[config.mk]
export PLATFORM = ihp-sg13g2
export DESIGN_NAME = div_8b_flat
export DESIGN_NICKNAME = d
export VERILOG_FILES = /design/src/rtl/div_8b_pkg.sv /design/src/rtl/div_8b_if.sv /design/src/rtl/div_8b_step.sv /design/src/rtl/div_8b.sv /design/src/flat_wrapper.sv
export SDC_FILE = /design/constraint.sdc
export NUM_CORES = 1
export LEC_CHECK = 0
export BUFFER_PORTS_ARGS = -buffer_cell sg13g2_buf_2
export CAP_MARGIN = 30
export CELL_PAD_IN_SITES_DETAIL_PLACEMENT = 1
export CELL_PAD_IN_SITES_GLOBAL_PLACEMENT = 1
export CORE_UTILIZATION = 46
export CTS_CLUSTER_SIZE = 4
export DETAILED_ROUTE_END_ITERATION = 12
export HOLD_SLACK_MARGIN = 0.1
export PLACE_DENSITY_LB_ADDON = 0.1
export SYNTH_ARGS = -nofsm -noshare
export SYNTH_HDL_FRONTEND = slang
export SYNTH_SLANG_ARGS = --single-unit
export TNS_END_PERCENT = 20
[constraint.sdc]
create_clock -name clk -period 1.6 [get_ports clk]
set_input_delay 0.32 -clock clk [delete_from_list [all_inputs] [get_ports clk]]
set_output_delay 0.32 -clock clk [all_outputs]
set_load 0.02 [all_outputs]
[src/rtl/div_8b_pkg.sv]
// Shared definitions for the div_8b sequential divider slice.
//   state_t    : controller states (IDLE, CALC, DONE)
//   DEF_WIDTH  : default operand/result width
//   cnt_width  : iteration counter width for a given operand width
package div_pkg;

  localparam int unsigned DEF_WIDTH = 8;

  typedef enum logic [1:0] {
    IDLE,
    CALC,
    DONE
  } state_t;

  // The counter must be able to hold WIDTH itself, not just WIDTH-1.
  function automatic int unsigned cnt_width(input int unsigned w);
    return $clog2(w) + 1;
  endfunction

endpackage

[src/rtl/div_8b_if.sv]
// Start/done handshake bundle for the div_8b divider.
//   start    : request a division (controller -> divider)
//   div1     : dividend (controller -> divider)
//   div2     : divisor  (controller -> divider)
//   quo      : quotient (divider -> controller)
//   resto    : remainder (divider -> controller)
//   fim      : done level (divider -> controller)
//   zero_div : divide-by-zero flag, valid while fim=1 (divider -> controller)
interface div_8b_if
  import div_pkg::*;
#(
  parameter int unsigned WIDTH = DEF_WIDTH
) ();

  logic             start;
  logic [WIDTH-1:0] div1;
  logic [WIDTH-1:0] div2;
  logic [WIDTH-1:0] quo;
  logic [WIDTH-1:0] resto;
  logic             fim;
  logic             zero_div;

  modport master (
    output start, div1, div2,
    input  quo, resto, fim, zero_div
  );

  modport slave (
    input  start, div1, div2,
    output quo, resto, fim, zero_div
  );

endinterface

[src/rtl/div_8b_step.sv]
// One combinational restoring-division step.
//   rem      : current partial remainder (always < divisor)
//   q        : working quotient / remaining dividend bits
//   divisor  : non-zero divisor
//   rem_next : partial remainder after shift and conditional subtract
//   q_next   : working quotient shifted left with the new quotient bit
module div_step
  import div_pkg::*;
#(
  parameter int unsigned WIDTH = DEF_WIDTH
) (
  input  logic [WIDTH-1:0] rem,
  input  logic [WIDTH-1:0] q,
  input  logic [WIDTH-1:0] divisor,
  output logic [WIDTH-1:0] rem_next,
  output logic [WIDTH-1:0] q_next
);

  logic [WIDTH:0] trial;

  // {rem,q} shifted left: the new remainder candidate is {rem, q msb}.
  assign trial = {rem, q[WIDTH-1]} - {1'b0, divisor};

  // rem < divisor keeps both outcomes within WIDTH bits; trial msb is the sign.
  always_comb begin
    rem_next = trial[WIDTH-1:0];
    q_next   = {q[WIDTH-2:0], 1'b1};
    if (trial[WIDTH]) begin
      rem_next = {rem[WIDTH-2:0], q[WIDTH-1]};
      q_next   = {q[WIDTH-2:0], 1'b0};
    end
  end

endmodule

[src/rtl/div_8b.sv]
// Sequential unsigned restoring divider, one quotient bit per clock.
//   clk   : system clock, rising edge
//   reset : asynchronous, active-low reset
//   bus   : div_8b_if slave (start/div1/div2 in; quo/resto/fim/zero_div out)
// Result appears WIDTH+1 edges after the accepting edge; divide-by-zero
// completes on the accepting edge with quo=all ones and resto=dividend.
module div_8b
  import div_pkg::*;
#(
  parameter int unsigned WIDTH = DEF_WIDTH
) (
  input  logic     clk,
  input  logic     reset,
  div_8b_if.slave  bus
);

  localparam int unsigned CW = cnt_width(WIDTH);

  state_t           state_q, state_d;
  logic [WIDTH-1:0] rem_q, rem_d;
  logic [WIDTH-1:0] q_q, q_d;
  logic [WIDTH-1:0] divisor_q, divisor_d;
  logic [CW-1:0]    cnt_q, cnt_d;
  logic [WIDTH-1:0] quo_q, quo_d;
  logic [WIDTH-1:0] resto_q, resto_d;
  logic             fim_q, fim_d;
  logic             zdiv_q, zdiv_d;

  logic [WIDTH-1:0] rem_step;
  logic [WIDTH-1:0] q_step;

  div_step #(.WIDTH(WIDTH)) u_step (
    .rem      (rem_q),
    .q        (q_q),
    .divisor  (divisor_q),
    .rem_next (rem_step),
    .q_next   (q_step)
  );

  always_ff @(posedge clk or negedge reset) begin
    if (!reset) begin
      state_q   <= IDLE;
      rem_q     <= '0;
      q_q       <= '0;
      divisor_q <= '0;
      cnt_q     <= '0;
      quo_q     <= '0;
      resto_q   <= '0;
      fim_q     <= 1'b0;
      zdiv_q    <= 1'b0;
    end else begin
      state_q   <= state_d;
      rem_q     <= rem_d;
      q_q       <= q_d;
      divisor_q <= divisor_d;
      cnt_q     <= cnt_d;
      quo_q     <= quo_d;
      resto_q   <= resto_d;
      fim_q     <= fim_d;
      zdiv_q    <= zdiv_d;
    end
  end

  always_comb begin
    state_d   = state_q;
    rem_d     = rem_q;
    q_d       = q_q;
    divisor_d = divisor_q;
    cnt_d     = cnt_q;
    quo_d     = quo_q;
    resto_d   = resto_q;
    fim_d     = fim_q;
    zdiv_d    = zdiv_q;

    unique case (state_q)
      IDLE, DONE: begin
        if (bus.start) begin
          divisor_d = bus.div2;
          rem_d     = '0;
          q_d       = bus.div1;
          cnt_d     = '0;
          quo_d     = '0;
          resto_d   = '0;
          fim_d     = 1'b0;
          zdiv_d    = 1'b0;
          if (bus.div2 == '0) begin
            state_d = DONE;
            quo_d   = '1;
            resto_d = bus.div1;
            zdiv_d  = 1'b1;
            fim_d   = 1'b1;
          end else begin
            state_d = CALC;
          end
        end
      end

      // WIDTH step cycles, then one extra cycle to publish the result.
      CALC: begin
        if (cnt_q == CW'(WIDTH)) begin
          state_d = DONE;
          quo_d   = q_q;
          resto_d = rem_q;
          fim_d   = 1'b1;
        end else begin
          rem_d = rem_step;
          q_d   = q_step;
          cnt_d = cnt_q + CW'(1);
        end
      end

      default: state_d = IDLE;
    endcase
  end

  assign bus.quo      = quo_q;
  assign bus.resto    = resto_q;
  assign bus.fim      = fim_q;
  assign bus.zero_div = zdiv_q;

endmodule

[src/flat_wrapper.sv]
// flat-port wrapper written by rule: the top's interface ports become plain ports
module div_8b_flat import div_pkg::*;
#(
  parameter int unsigned WIDTH = DEF_WIDTH
)
  (clk, reset, bus_start, bus_div1, bus_div2, bus_quo, bus_resto, bus_fim, bus_zero_div);
  div_8b_if #(.WIDTH(WIDTH)) bus_i ();
  input  logic clk;
  input  logic reset;
  input wire logic [$bits(bus_i.start)-1:0] bus_start;
  input wire logic [$bits(bus_i.div1)-1:0] bus_div1;
  input wire logic [$bits(bus_i.div2)-1:0] bus_div2;
  output wire logic [$bits(bus_i.quo)-1:0] bus_quo;
  output wire logic [$bits(bus_i.resto)-1:0] bus_resto;
  output wire logic [$bits(bus_i.fim)-1:0] bus_fim;
  output wire logic [$bits(bus_i.zero_div)-1:0] bus_zero_div;
  assign bus_i.start = bus_start;
  assign bus_i.div1 = bus_div1;
  assign bus_i.div2 = bus_div2;
  assign bus_quo = bus_i.quo;
  assign bus_resto = bus_i.resto;
  assign bus_fim = bus_i.fim;
  assign bus_zero_div = bus_i.zero_div;
  div_8b #(.WIDTH(WIDTH)) u_core (.clk(clk), .reset(reset), .bus(bus_i));
endmodule
# ---- After elaboration in Yosys (flattened, before gate mapping)
# Cells that the tools add are included.
dict set report word_totals {
  romBits 0
  in_bits 19
  ff_bits 48
  mem_count 0
  mem_bits_rw 0
  latchBits 0
  elab_cells 52
}
dict set report op_classes {
  bitwise_logic 0
  n_reduce_logical 8
  n_mux 27
  n_lt_le_gt_ge 0
  div 0
  n_addsub 2
  multipliers 0
  eq_ne 6
  shifts 0
}
# operator count
set op_table {}
lappend op_table {{2-to-1 mux 8 bit} 11}
lappend op_table {{one-hot mux 8 bit (2 select lines)} 4}
lappend op_table {{subtractor 9 x 8 -> 9 bit} 1}
lappend op_table {{zero test 8 bit} 1}
lappend op_table {{2-to-1 mux 4 bit} 2}
lappend op_table {{one-hot mux 4 bit (2 select lines)} 1}
lappend op_table {{2-to-1 mux 2 bit} 3}
lappend op_table {{AND reduction 3 bit} 2}
lappend op_table {{adder 4 x 1 -> 4 bit, second input constant} 1}
lappend op_table {{== test 4 bit, second input constant} 1}
lappend op_table {{2-to-1 mux 1 bit} 4}
lappend op_table {{inequality test 2 bit, second input constant} 2}
lappend op_table {{one-hot mux 2 bit (2 select lines)} 1}
lappend op_table {{AND reduction 2 bit} 2}
lappend op_table {{== test 2 x 1 -> 1 bit, second input constant} 1}
lappend op_table {{== test 2 bit, second input constant} 1}
lappend op_table {{zero test 2 bit} 1}
lappend op_table {{inequality test 2 x 1 -> 1 bit, second input constant} 1}
lappend op_table {{one-hot mux 1 bit (2 select lines)} 1}
lappend op_table {{nonzero test 2 bit} 1}
lappend op_table {{OR reduction 2 bit} 1}

# ---- Logic depth before layout (Yosys ltp)
# Gate-level depths: netlist (run 1).
dict set report depth {
  depth_word 4
  mapped_depth 8
  depth_no_buf 7
}

# ---- Modules after synthesis
# A second synthesis (run 1) with hierarchy kept.
dict set report hier_totals {
  cells_unflattened 283
  area_unflattened_um2 4886.0
}
# module area_each_um2 n_inst seq_area_each_um2 cells_each
set by_module_without_submodules {}
lappend by_module_without_submodules {div_8b 4009.8 1 2351.5 197}
lappend by_module_without_submodules {div_step 876.2 1 0.0 86}

# ---- Least setup slack after synthesis (run 1)
# OpenSTA, ideal clock, no wires.
dict set report synth_path {
  kind {register to register}
  startpoint {reg u_core.rem_q[0]}
  endpoint {reg u_core.rem_q[4]}
  required_ns 1.476
  t_arrival_ns 1.227
  setup_ns 0.124
  slack_ns 0.249
  period_less_slack_ns 1.351
  path_stages_with_launch 8
  cell_sequence {dfrbpq_1 > nor2b_1 > a221oi_1 > o21ai_1 > a221oi_1 > o21ai_1 > a21oi_1 > or4_1}
}
dict set report synth_via {
  elab_chain_cells 4
}
# element line_no
set synth_lines {}
lappend synth_lines {{from (decl)} div_8b.sv:20} ;# logic [WIDTH-1:0] rem_q, rem_d;
lappend synth_lines {{from (signal assigned)} div_8b.sv:53} ;# rem_q <= rem_d;
lappend synth_lines {{subtractor 9 x 8 -> 9 bit} div_8b_step.sv:22} ;# assign trial = {rem, q[WIDTH-1]} - {1'b0, divisor};
lappend synth_lines {{2-to-1 mux 8 bit} div_8b_step.sv:28} ;# if (trial[WIDTH]) begin
lappend synth_lines {{2-to-1 mux 8 bit} div_8b.sv:100} ;# if (cnt_q == CW'(WIDTH)) begin
lappend synth_lines {{one-hot mux 8 bit (2 select lines)} div_8b.sv:75} ;# unique case (state_q)
# No other way between the ends. The select of a mux whose other input is x is not followed.
# A chain may end at the register's enable or synchronous reset.

# ---- Final worst setup path (run 1)
dict set report layout_path {
  startpoint {reg u_core.divisor_q[1]}
  endpoint {reg u_core.rem_q[1]}
}
dict set report layout_via {
  elab_chain_cells 4
}
# element line_no
set layout_lines {}
lappend layout_lines {{from (decl)} div_8b.sv:22} ;# logic [WIDTH-1:0] divisor_q, divisor_d;
lappend layout_lines {{from (signal assigned)} div_8b.sv:55} ;# divisor_q <= divisor_d;
lappend layout_lines {{subtractor 9 x 8 -> 9 bit} div_8b_step.sv:22}
lappend layout_lines {{2-to-1 mux 8 bit} div_8b_step.sv:28}
lappend layout_lines {{2-to-1 mux 8 bit} div_8b.sv:100}
lappend layout_lines {{one-hot mux 8 bit (2 select lines)} div_8b.sv:75}
# No other way between the ends. The select of a mux whose other input is x is not followed.

==> results of run 1 <==
==> layout make-up <==
type	count	area, sq um	area share
multi-input combinational	244	2373	0.4195
sequential	48	2353	0.4160
timing repair buffer	84	736.6	0.1302
clock buffer	9	130.6	0.02309
inverter	11	63.50	0.01123
==> routing by layer <==
| metal | up-vias | share of wire | routed length [um] | global-route usage |
|---|---|---|---|---|
| Metal5 | - | 0 | 0 | 0 |
| Metal4 | 0 | 0.014 | 157 | 0 |
| Metal1 | 1322 | - | - | - |
| Metal3 | 39 | 0.45 | 5169 | 0.1354 |
| Metal2 | 1206 | 0.53 | 6062 | 0.2126 |
==> what timing repair did <==
item                                    CTS  global route
pin swaps                                 1             5
resized for setup                         0             4
endpoints found under the setup margin    5             9
gates cloned                              0             0
setup buffers                             1             3
==> where the power goes <==
group	internal [W]	total, W	switching, W
combinational	0.00111	0.00267	0.00156
sequential	0.00243	0.00273	0.000299
clock	0.000207	0.000473	0.000266
==> state kept, by name, summed over array words and instances (netlist names) <==
register / flops
u_core.cnt_q: 4
u_core.q_q: 8
u_core.bus.zero_div: 1
u_core.bus.resto: 8
u_core.state_q: 2
u_core.bus.quo: 8
u_core.rem_q: 8
u_core.bus.fim: 1
u_core.divisor_q: 8
==> how the worst min path moves through the flow <==
stage                  startpoint                end  slack (ps)  cells past startpoint
floorplan           u_core.q_q[0]      u_core.q_q[0]         260                      2
global placement    u_core.q_q[6]      u_core.q_q[6]         270                      2
detailed placement  u_core.q_q[6]      u_core.q_q[6]         280                      2
CTS                     bus_start  u_core.state_q[1]         250                      2
global route            bus_start  u_core.state_q[1]         240                      2
finish                  bus_start  u_core.state_q[1]         250                      2
==> cells in the final DEF (no fill, tap or decap), types with 9 or more instances in the layout <==
cell,instances
dfrbpq_1,47
buf_2,44
buf_1,36
o21ai_1,33
a21oi_1,30
nor2_1,29
nand2_1,29
nand3_1,15
and2_1,14
nor2b_1,13
nand2b_1,12
a22oi_1,12
buf_4,11
inv_1,9
==> critical path, stage by stage (launching register included) <==
cell and delay [ps]:
dfrbpq_2 230, nand2b_1 110, a221oi_1 160, buf_2 130, o21ai_1 100, a221oi_1 250, o21ai_1 110, buf_4 110
nand4_1 60, nand4_1 120
==> kinds of logic (layout without fill, tap and decap cells) <==
family	count (synthesis)	count (layout)	share of synthesized area
AO/OA/AOI/OAI	93	93	0.1927
XOR/XNOR	5	5	0.01483
flip-flops	48	48	0.4804
buffers and inverters	25	104	0.03670
AND/OR/NAND/NOR	138	138	0.2458
multiplexers	8	8	0.02965
==> stage by stage <==
step                      setup TNS [ps]  area [sq um]    util  setup WS, ps  hold WS [ps]
final                                  0          5657  0.5604         107.5         253.3
after floorplan                        0          4895       -         249.0         262.5
after detailed placement          -121.0          5469  0.5417        -54.81         277.6
after CTS                              0          5614  0.5561         35.97         247.1
after global routing              -37.98          5657  0.5604        -22.12         242.7
after global placement                 0          5469  0.5417         99.62         270.8
==> results.cfg, run 1 <==
[place]
gp_congestion = 0.4896
port_buffers = 36
hpwl_um = 8991
dp.cells = 383

[hold_path]
hold_path_class = in -> reg

[timing]
setup_viol = 0
clock.fmax_ghz = 0.6700
skew_ps = 6.663
finalMaxSlewViolations = 0
finalCriticalPeriod_ps = 1493
hold_viol_final = 0
post-route-period-util = 0.9328
worst_pin_slew_ps = 273.8
drv_fanout = 0
relSlewSlack = 0.8908

[setup_path]
critPathRequiredTime_ps = 1700
reg2reg_to = u_core.rem_q[1]
worst_ep_arrival_time_ps = 1590
worst_r2r_path_depth = 9
cp-endpoint = u_core.rem_q[1]
reg2reg_setup_slack_ps = 110
reg2reg_from = u_core.divisor_q[1]
startpoint = u_core.divisor_q[1]
crit_type = reg -> reg
cp-start-kind = flop
critPathCaptureType = flop
cp_max_fo = 6

[power]
ir_worst_vdd_mv = 12.94
power_w = 0.005868
powerDensity_mw_per_mm2 = 1037
leakagePower_nw = 265.6

[detailed_routing]
viasPerCell = 6.482
post-route-drc-count = 0
wl_per_cell_um = 28.76
postRouteAntennaNets = 0
first_pass_iters = 4
routed_wl_um = 11390
vias = 2567
drt_iter0_drc = 166

[synthesis]
ys_seq_elements = 48
syn_area_sq_mm = 0.004895
ys_seq_area_frac = 0.4804
syn_nets = 336
synth.largest_area_cell = dfrbpq_1
ys_top_cells_by_count = 48 x dfrbpq_1, 33 x o21ai_1, 31 x a21oi_1
synth_cell_types = 31
synth_top_area_frac = 0.4804
yosys_warnings = 1
ys.flop_type = dfrbpq_1
syn-instance-count = 317
yosysMostFrequentCell = dfrbpq_1
synthTopCellsByArea = dfrbpq_1 48%, o21ai_1 6.1%, a21oi_1 5.7%
avgSynthCellArea_sq_um = 15.44

[cts]
cts-buffers-inserted = 9
cts.path.max_buffers = 2
clock_latency_ps = 230
clk_root_buffer_cell = buf_4
ctsHoldBuffers = 0
clock-sinks = 48
clk_pin_slew_worst_paths_ps = 50
tritoncts = built
htreeDepth = 3

[layout]
insertedDiodeCount = 0
final_nets = 417
filler_cell_count = 703
drive_above_1_share = 0.1667
areaGrowthSynthToFinish_pct = 15.57
fin_cells = 396

[status]
outcome = complete, no violations

[die]
die_area_sq_mm = 0.01909
die_w_um = 138.2
num_io_pins = 37
nWellTaps = 0
rows = 26
initial_core_util = 0.4849
coreArea_sq_mm = 0.01010
die_h_um = 138.2

[global_routing]
grt_pass1_wl_um = 18220
grt_usage = 0.08462
grt_overflow = 0
antenna_found_initial = 0
grt_pass1_vias = 2736
grt_max_degree = 9

[run]
maxCapViolations = 0
(Power assumes the default switching activity.)
==> inputs of run 2 (changes only) <==
CORE_MARGIN = 22   (was default)
==> results.cfg, run 2 (synthesis gave the netlist of run 1 again) <==
[timing]
clock.fmax_ghz = 0.6534
setup_tns_ps = 0
relSlewSlack = 0.8754
setup_viol = 0
hold_viol_final = 0
worst_pin_slew_ps = 312.5
worst_slack_ps = 69.57
post-route-period-util = 0.9565
drv_fanout = 0
finalMaxSlewViolations = 0
finalCriticalPeriod_ps = 1530
skew_ps = 8.885

[detailed_routing]
viasPerCell = 6.368
drt_iter0_drc = 110
postRouteAntennaNets = 0
post-route-drc-count = 0
routed_wl_um = 10830
first_pass_iters = 4
wl_per_cell_um = 27.48
vias = 2509

[layout]
areaGrowthSynthToFinish_pct = 14.57
insertedDiodeCount = 0
final_common_cell = dfrbpq_1
final_nets = 415
drive_above_1_share = 0.1574
multi_input_area_sq_mm = 0.002380
fin_util = 0.5350
filler_cell_count = 730
regArea_sq_mm = 0.002355
layout_common_cells = 46 x dfrbpq_1, 43 x buf_2, 38 x buf_1
fin_area_sq_mm = 0.005608

[setup_path]
critPathRequiredTime_ps = 1700
reg2reg_from = u_core.rem_q[0]
cp-start-kind = flop
critPathCaptureType = flop
worst_ep_arrival_time_ps = 1630
startpoint = u_core.rem_q[0]
crit_slowest_cell = a221oi_1
cp_max_fo = 8
reg2reg_setup_slack_ps = 70
cp_cell_sequence = nand2b_1 -> a221oi_1 -> o21ai_1 -> a221oi_1 -> nor3_2 -> o21ai_1 -> nand4_1
slowest_delay_ps = 260
crit_type = reg -> reg
cp-endpoint = u_core.rem_q[1]
worst_r2r_path_depth = 7
reg2reg_to = u_core.rem_q[1]

[run]
maxCapViolations = 0

[power]
powerDensity_mw_per_mm2 = 1024
leakagePower_nw = 292.4
power_w = 0.005743
ir_worst_vdd_mv = 9.185

[place]
port_buffers = 36
dp_slack_ps = 48.00
dpl_cell_area_sq_mm = 0.005405
hpwl_um = 8535
gp_congestion = 0.5245

[die]
num_io_pins = 37
die_w_um = 147.2
die_h_um = 147.2
coreArea_sq_mm = 0.01048
nWellTaps = 0
rows = 27
initial_core_util = 0.4669
die_area_sq_mm = 0.02166

[global_routing]
grt_usage = 0.06885
grt_max_degree = 9
grt_overflow = 0
antenna_found_initial = 0
grt_pass1_wl_um = 16720
grt_pass1_vias = 2599

[status]
outcome = complete, no violations

[cts]
cts-buffers-inserted = 9
htreeDepth = 3
clock_latency_ps = 240
clk_root_buffer_cell = buf_4
ctsHoldBuffers = 0
clock-sinks = 48
clk_pin_slew_worst_paths_ps = 50
tritoncts = built
cts.path.max_buffers = 2

[hold_path]
hold_path_class = in -> reg
run 2: critical path: cells and delay by family (launching register included):
family	cells	cell delay, ps
and+or+nand+nor	3	400
AOI/OAI and AO/OA	4	800
DFF	1	210
run 2: per-layer routing:
metal / share of wire / wire [um] / global-route usage
Metal2: 0.54 / 5794 / 0.1758
Metal4: 0.020 / 220 / 0
Metal5: 0 / 0 / 0
Metal3: 0.44 / 4813 / 0.1078
run 2: worst min path at each step:
| stage | startpoint | end | depth (start not counted) |
|---|---|---|---|
| after CTS | bus_div2[2] | u_core.divisor_q[2] | 3 |
| final | bus_start | u_core.state_q[1] | 2 |
| after global placement | u_core.q_q[6] | u_core.q_q[6] | 2 |
| after floorplan | u_core.q_q[0] | u_core.q_q[0] | 2 |
| after global routing | bus_div2[5] | u_core.divisor_q[5] | 2 |
| after detailed placement | u_core.q_q[6] | u_core.q_q[6] | 2 |
run 2: report_power, final:
part / total [W] / switching (W) / internal [W]
combinational: 0.00255 / 0.00150 / 0.00105
sequential: 0.00272 / 0.000287 / 0.00243
clock: 0.000473 / 0.000266 / 0.000207
total: 0.00574 / 0.00205 / 0.00369
run 2: stage by stage:
stage               hold WS (ps)  cells
finish                     259.1    394
floorplan                  262.5    317
global placement           273.8    379
CTS                        252.4    388
global route               248.2    394
detailed placement         276.5    379
run 2: cell type report:
type,count,area share
Timing Repair Buffer,82,0.1213
Clock buffer,9,0.02329
Inverter,11,0.01100
Sequential cell,48,0.4199
Multi-Input combinational cell,244,0.4245
run 2: timing repair:
action | CTS | global route
setup endpoints to repair | 0 | 9
gates resized for setup | 0 | 5
setup buffers | 0 | 6
==> inputs of run 3 (changes only) <==
CORE_ASPECT_RATIO = 1.2   (was default)
==> results.cfg, run 3 (synthesis gave the netlist of run 1 again) <==
[status]
outcome = complete, no violations

[detailed_routing]
wl_metal3_um = 4592
routed_wl_um = 10770
wl_metal4_um = 113
first_pass_iters = 4
metal2_length_um = 6067
drt_iter0_drc = 126
wl_per_cell_um = 27.35
routed.top_layer = Metal4
viasPerCell = 6.414
vias = 2527
postRouteAntennaNets = 0
post-route-drc-count = 0

[timing]
hold_viol_final = 0
finalMaxSlewViolations = 0
rsz0062_at_grt = yes
finalCriticalPeriod_ps = 1529
relSlewSlack = 0.8839
skew_ps = 9.382
clock.fmax_ghz = 0.6541
worst_pin_slew_ps = 291.2
drv_fanout = 0
whs_ps = 240.2
post-route-period-util = 0.9555
setup_tns_ps = 0
setup_viol = 0

[setup_path]
cp-start-kind = flop
reg2reg_from = u_core.divisor_q[0]
slowest_delay_ps = 220
reg2reg_to = u_core.rem_q[4]
critPathRequiredTime_ps = 1720
worst_r2r_path_depth = 7
worst_ep_arrival_time_ps = 1650
critPathCaptureType = flop
cp_cell_sequence = nor2b_2 -> o21ai_1 -> a221oi_1 -> o21ai_1 -> a21oi_2 -> nor3_1 -> or4_1
crit_family = compound AO/OA/AOI/OAI gates
crit_buf_inv = 0
crit_slowest_cell = dfrbpq_1
crit_top_cell = o21ai_1
cp_max_fo = 8
reg2reg_setup_slack_ps = 70
crit_type = reg -> reg

[run]
maxCapViolations = 0

[global_routing]
grt_pass1_vias = 2605
grt_max_degree = 9
grt_overflow = 0
grt_pass1_wl_um = 16880
grt_usage = 0.06967
antenna_found_initial = 0

[cts]
clock_latency_ps = 240
tritoncts = built
clk_root_buffer_cell = buf_4
clk_pin_slew_worst_paths_ps = 50
ctsHoldBuffers = 0
clock-sinks = 48
htreeDepth = 3
cts.path.max_buffers = 2
cts-buffers-inserted = 9

[power]
power_w = 0.005743
powerDensity_mw_per_mm2 = 1025
leakagePower_nw = 279.5
ir_worst_vdd_mv = 5.908

[layout]
layout_common_cells = 48 x dfrbpq_1, 42 x buf_1, 38 x buf_2
drive_above_1_share = 0.1421
filler_cell_count = 730
multi_input_area_sq_mm = 0.002380
insertedDiodeCount = 0
final_nets = 415
regArea_sq_mm = 0.002351
final_common_cell = dfrbpq_1
areaGrowthSynthToFinish_pct = 14.46

[place]
port_buffers = 36
hpwl_um = 8712
gp_congestion = 0.5045

[die]
num_io_pins = 37
die_w_um = 138.2
initial_core_util = 0.4747
die_h_um = 157.0
nWellTaps = 0
rows = 29
coreArea_sq_mm = 0.01031
die_area_sq_mm = 0.02169

[hold_path]
hold_start = bus_start
hold_path_class = in -> reg
holdPathEnd = u_core.state_q[1]
min_path_cells = 2
==> run 3: final cells by class <==
type                       count  area share
inverter                      11     0.01101
timing repair buffer          82      0.1211
clock buffer                   9     0.02332
multi-input combinational    244      0.4249
sequential                    48      0.4197
==> run 3: worst max path at each step <==
stage	startpoint	to	slack (ps)	cells after the start
after floorplan	u_core.rem_q[0]	u_core.rem_q[4]	250	7
after global placement	u_core.divisor_q[0]	u_core.rem_q[4]	40	7
after global routing	u_core.q_q[7]	u_core.q_q[0]	-40	8
after detailed placement	u_core.divisor_q[0]	u_core.rem_q[4]	-30	7
final	u_core.divisor_q[0]	u_core.rem_q[4]	70	7
after CTS	u_core.divisor_q[1]	u_core.rem_q[1]	70	7
==> run 3: metal layers <==
| layer | global-route usage | vias to the layer above |
|---|---|---|
| Metal4 | 0.0002220 | 0 |
| Metal2 | 0.1905 | 1179 |
| Metal5 | 0 | - |
| Metal1 | - | 1319 |
| Metal3 | 0.1009 | 29 |
==> run 3: worst register-to-register path: cells and delay by family (launching register included) <==
family	cells	stage delay (ps)
flops	1	220
simple gates	3	460
compound gates	4	730
==> run 3: power breakdown <==
group,internal (W),switching [W]
Clock,0.000207,0.000262
Combinational,0.00105,0.00152
Sequential,0.00243,0.000269
==> run 3: repair_timing <==
| item | in CTS | in global routing |
|---|---|---|
| setup buffers | 0 | 7 |
| pin swaps | 0 | 6 |
| resized for setup | 1 | 1 |
| setup endpoints to repair | 2 | 12 |
==> run 3: through the flow <==
stage / utilization / instance area, sq um / worst slack, ps / instances
2_1_floorplan: - / 4895 / 249.0 / 317
3_3_place_gp: 0.5234 / 5398 / 37.76 / 378
3_5_place_dp: 0.5234 / 5398 / -27.92 / 378
4_1_cts: 0.5366 / 5534 / 67.23 / 387
5_1_grt: 0.5433 / 5603 / -42.27 / 394
6_report: 0.5433 / 5603 / 71.23 / 394
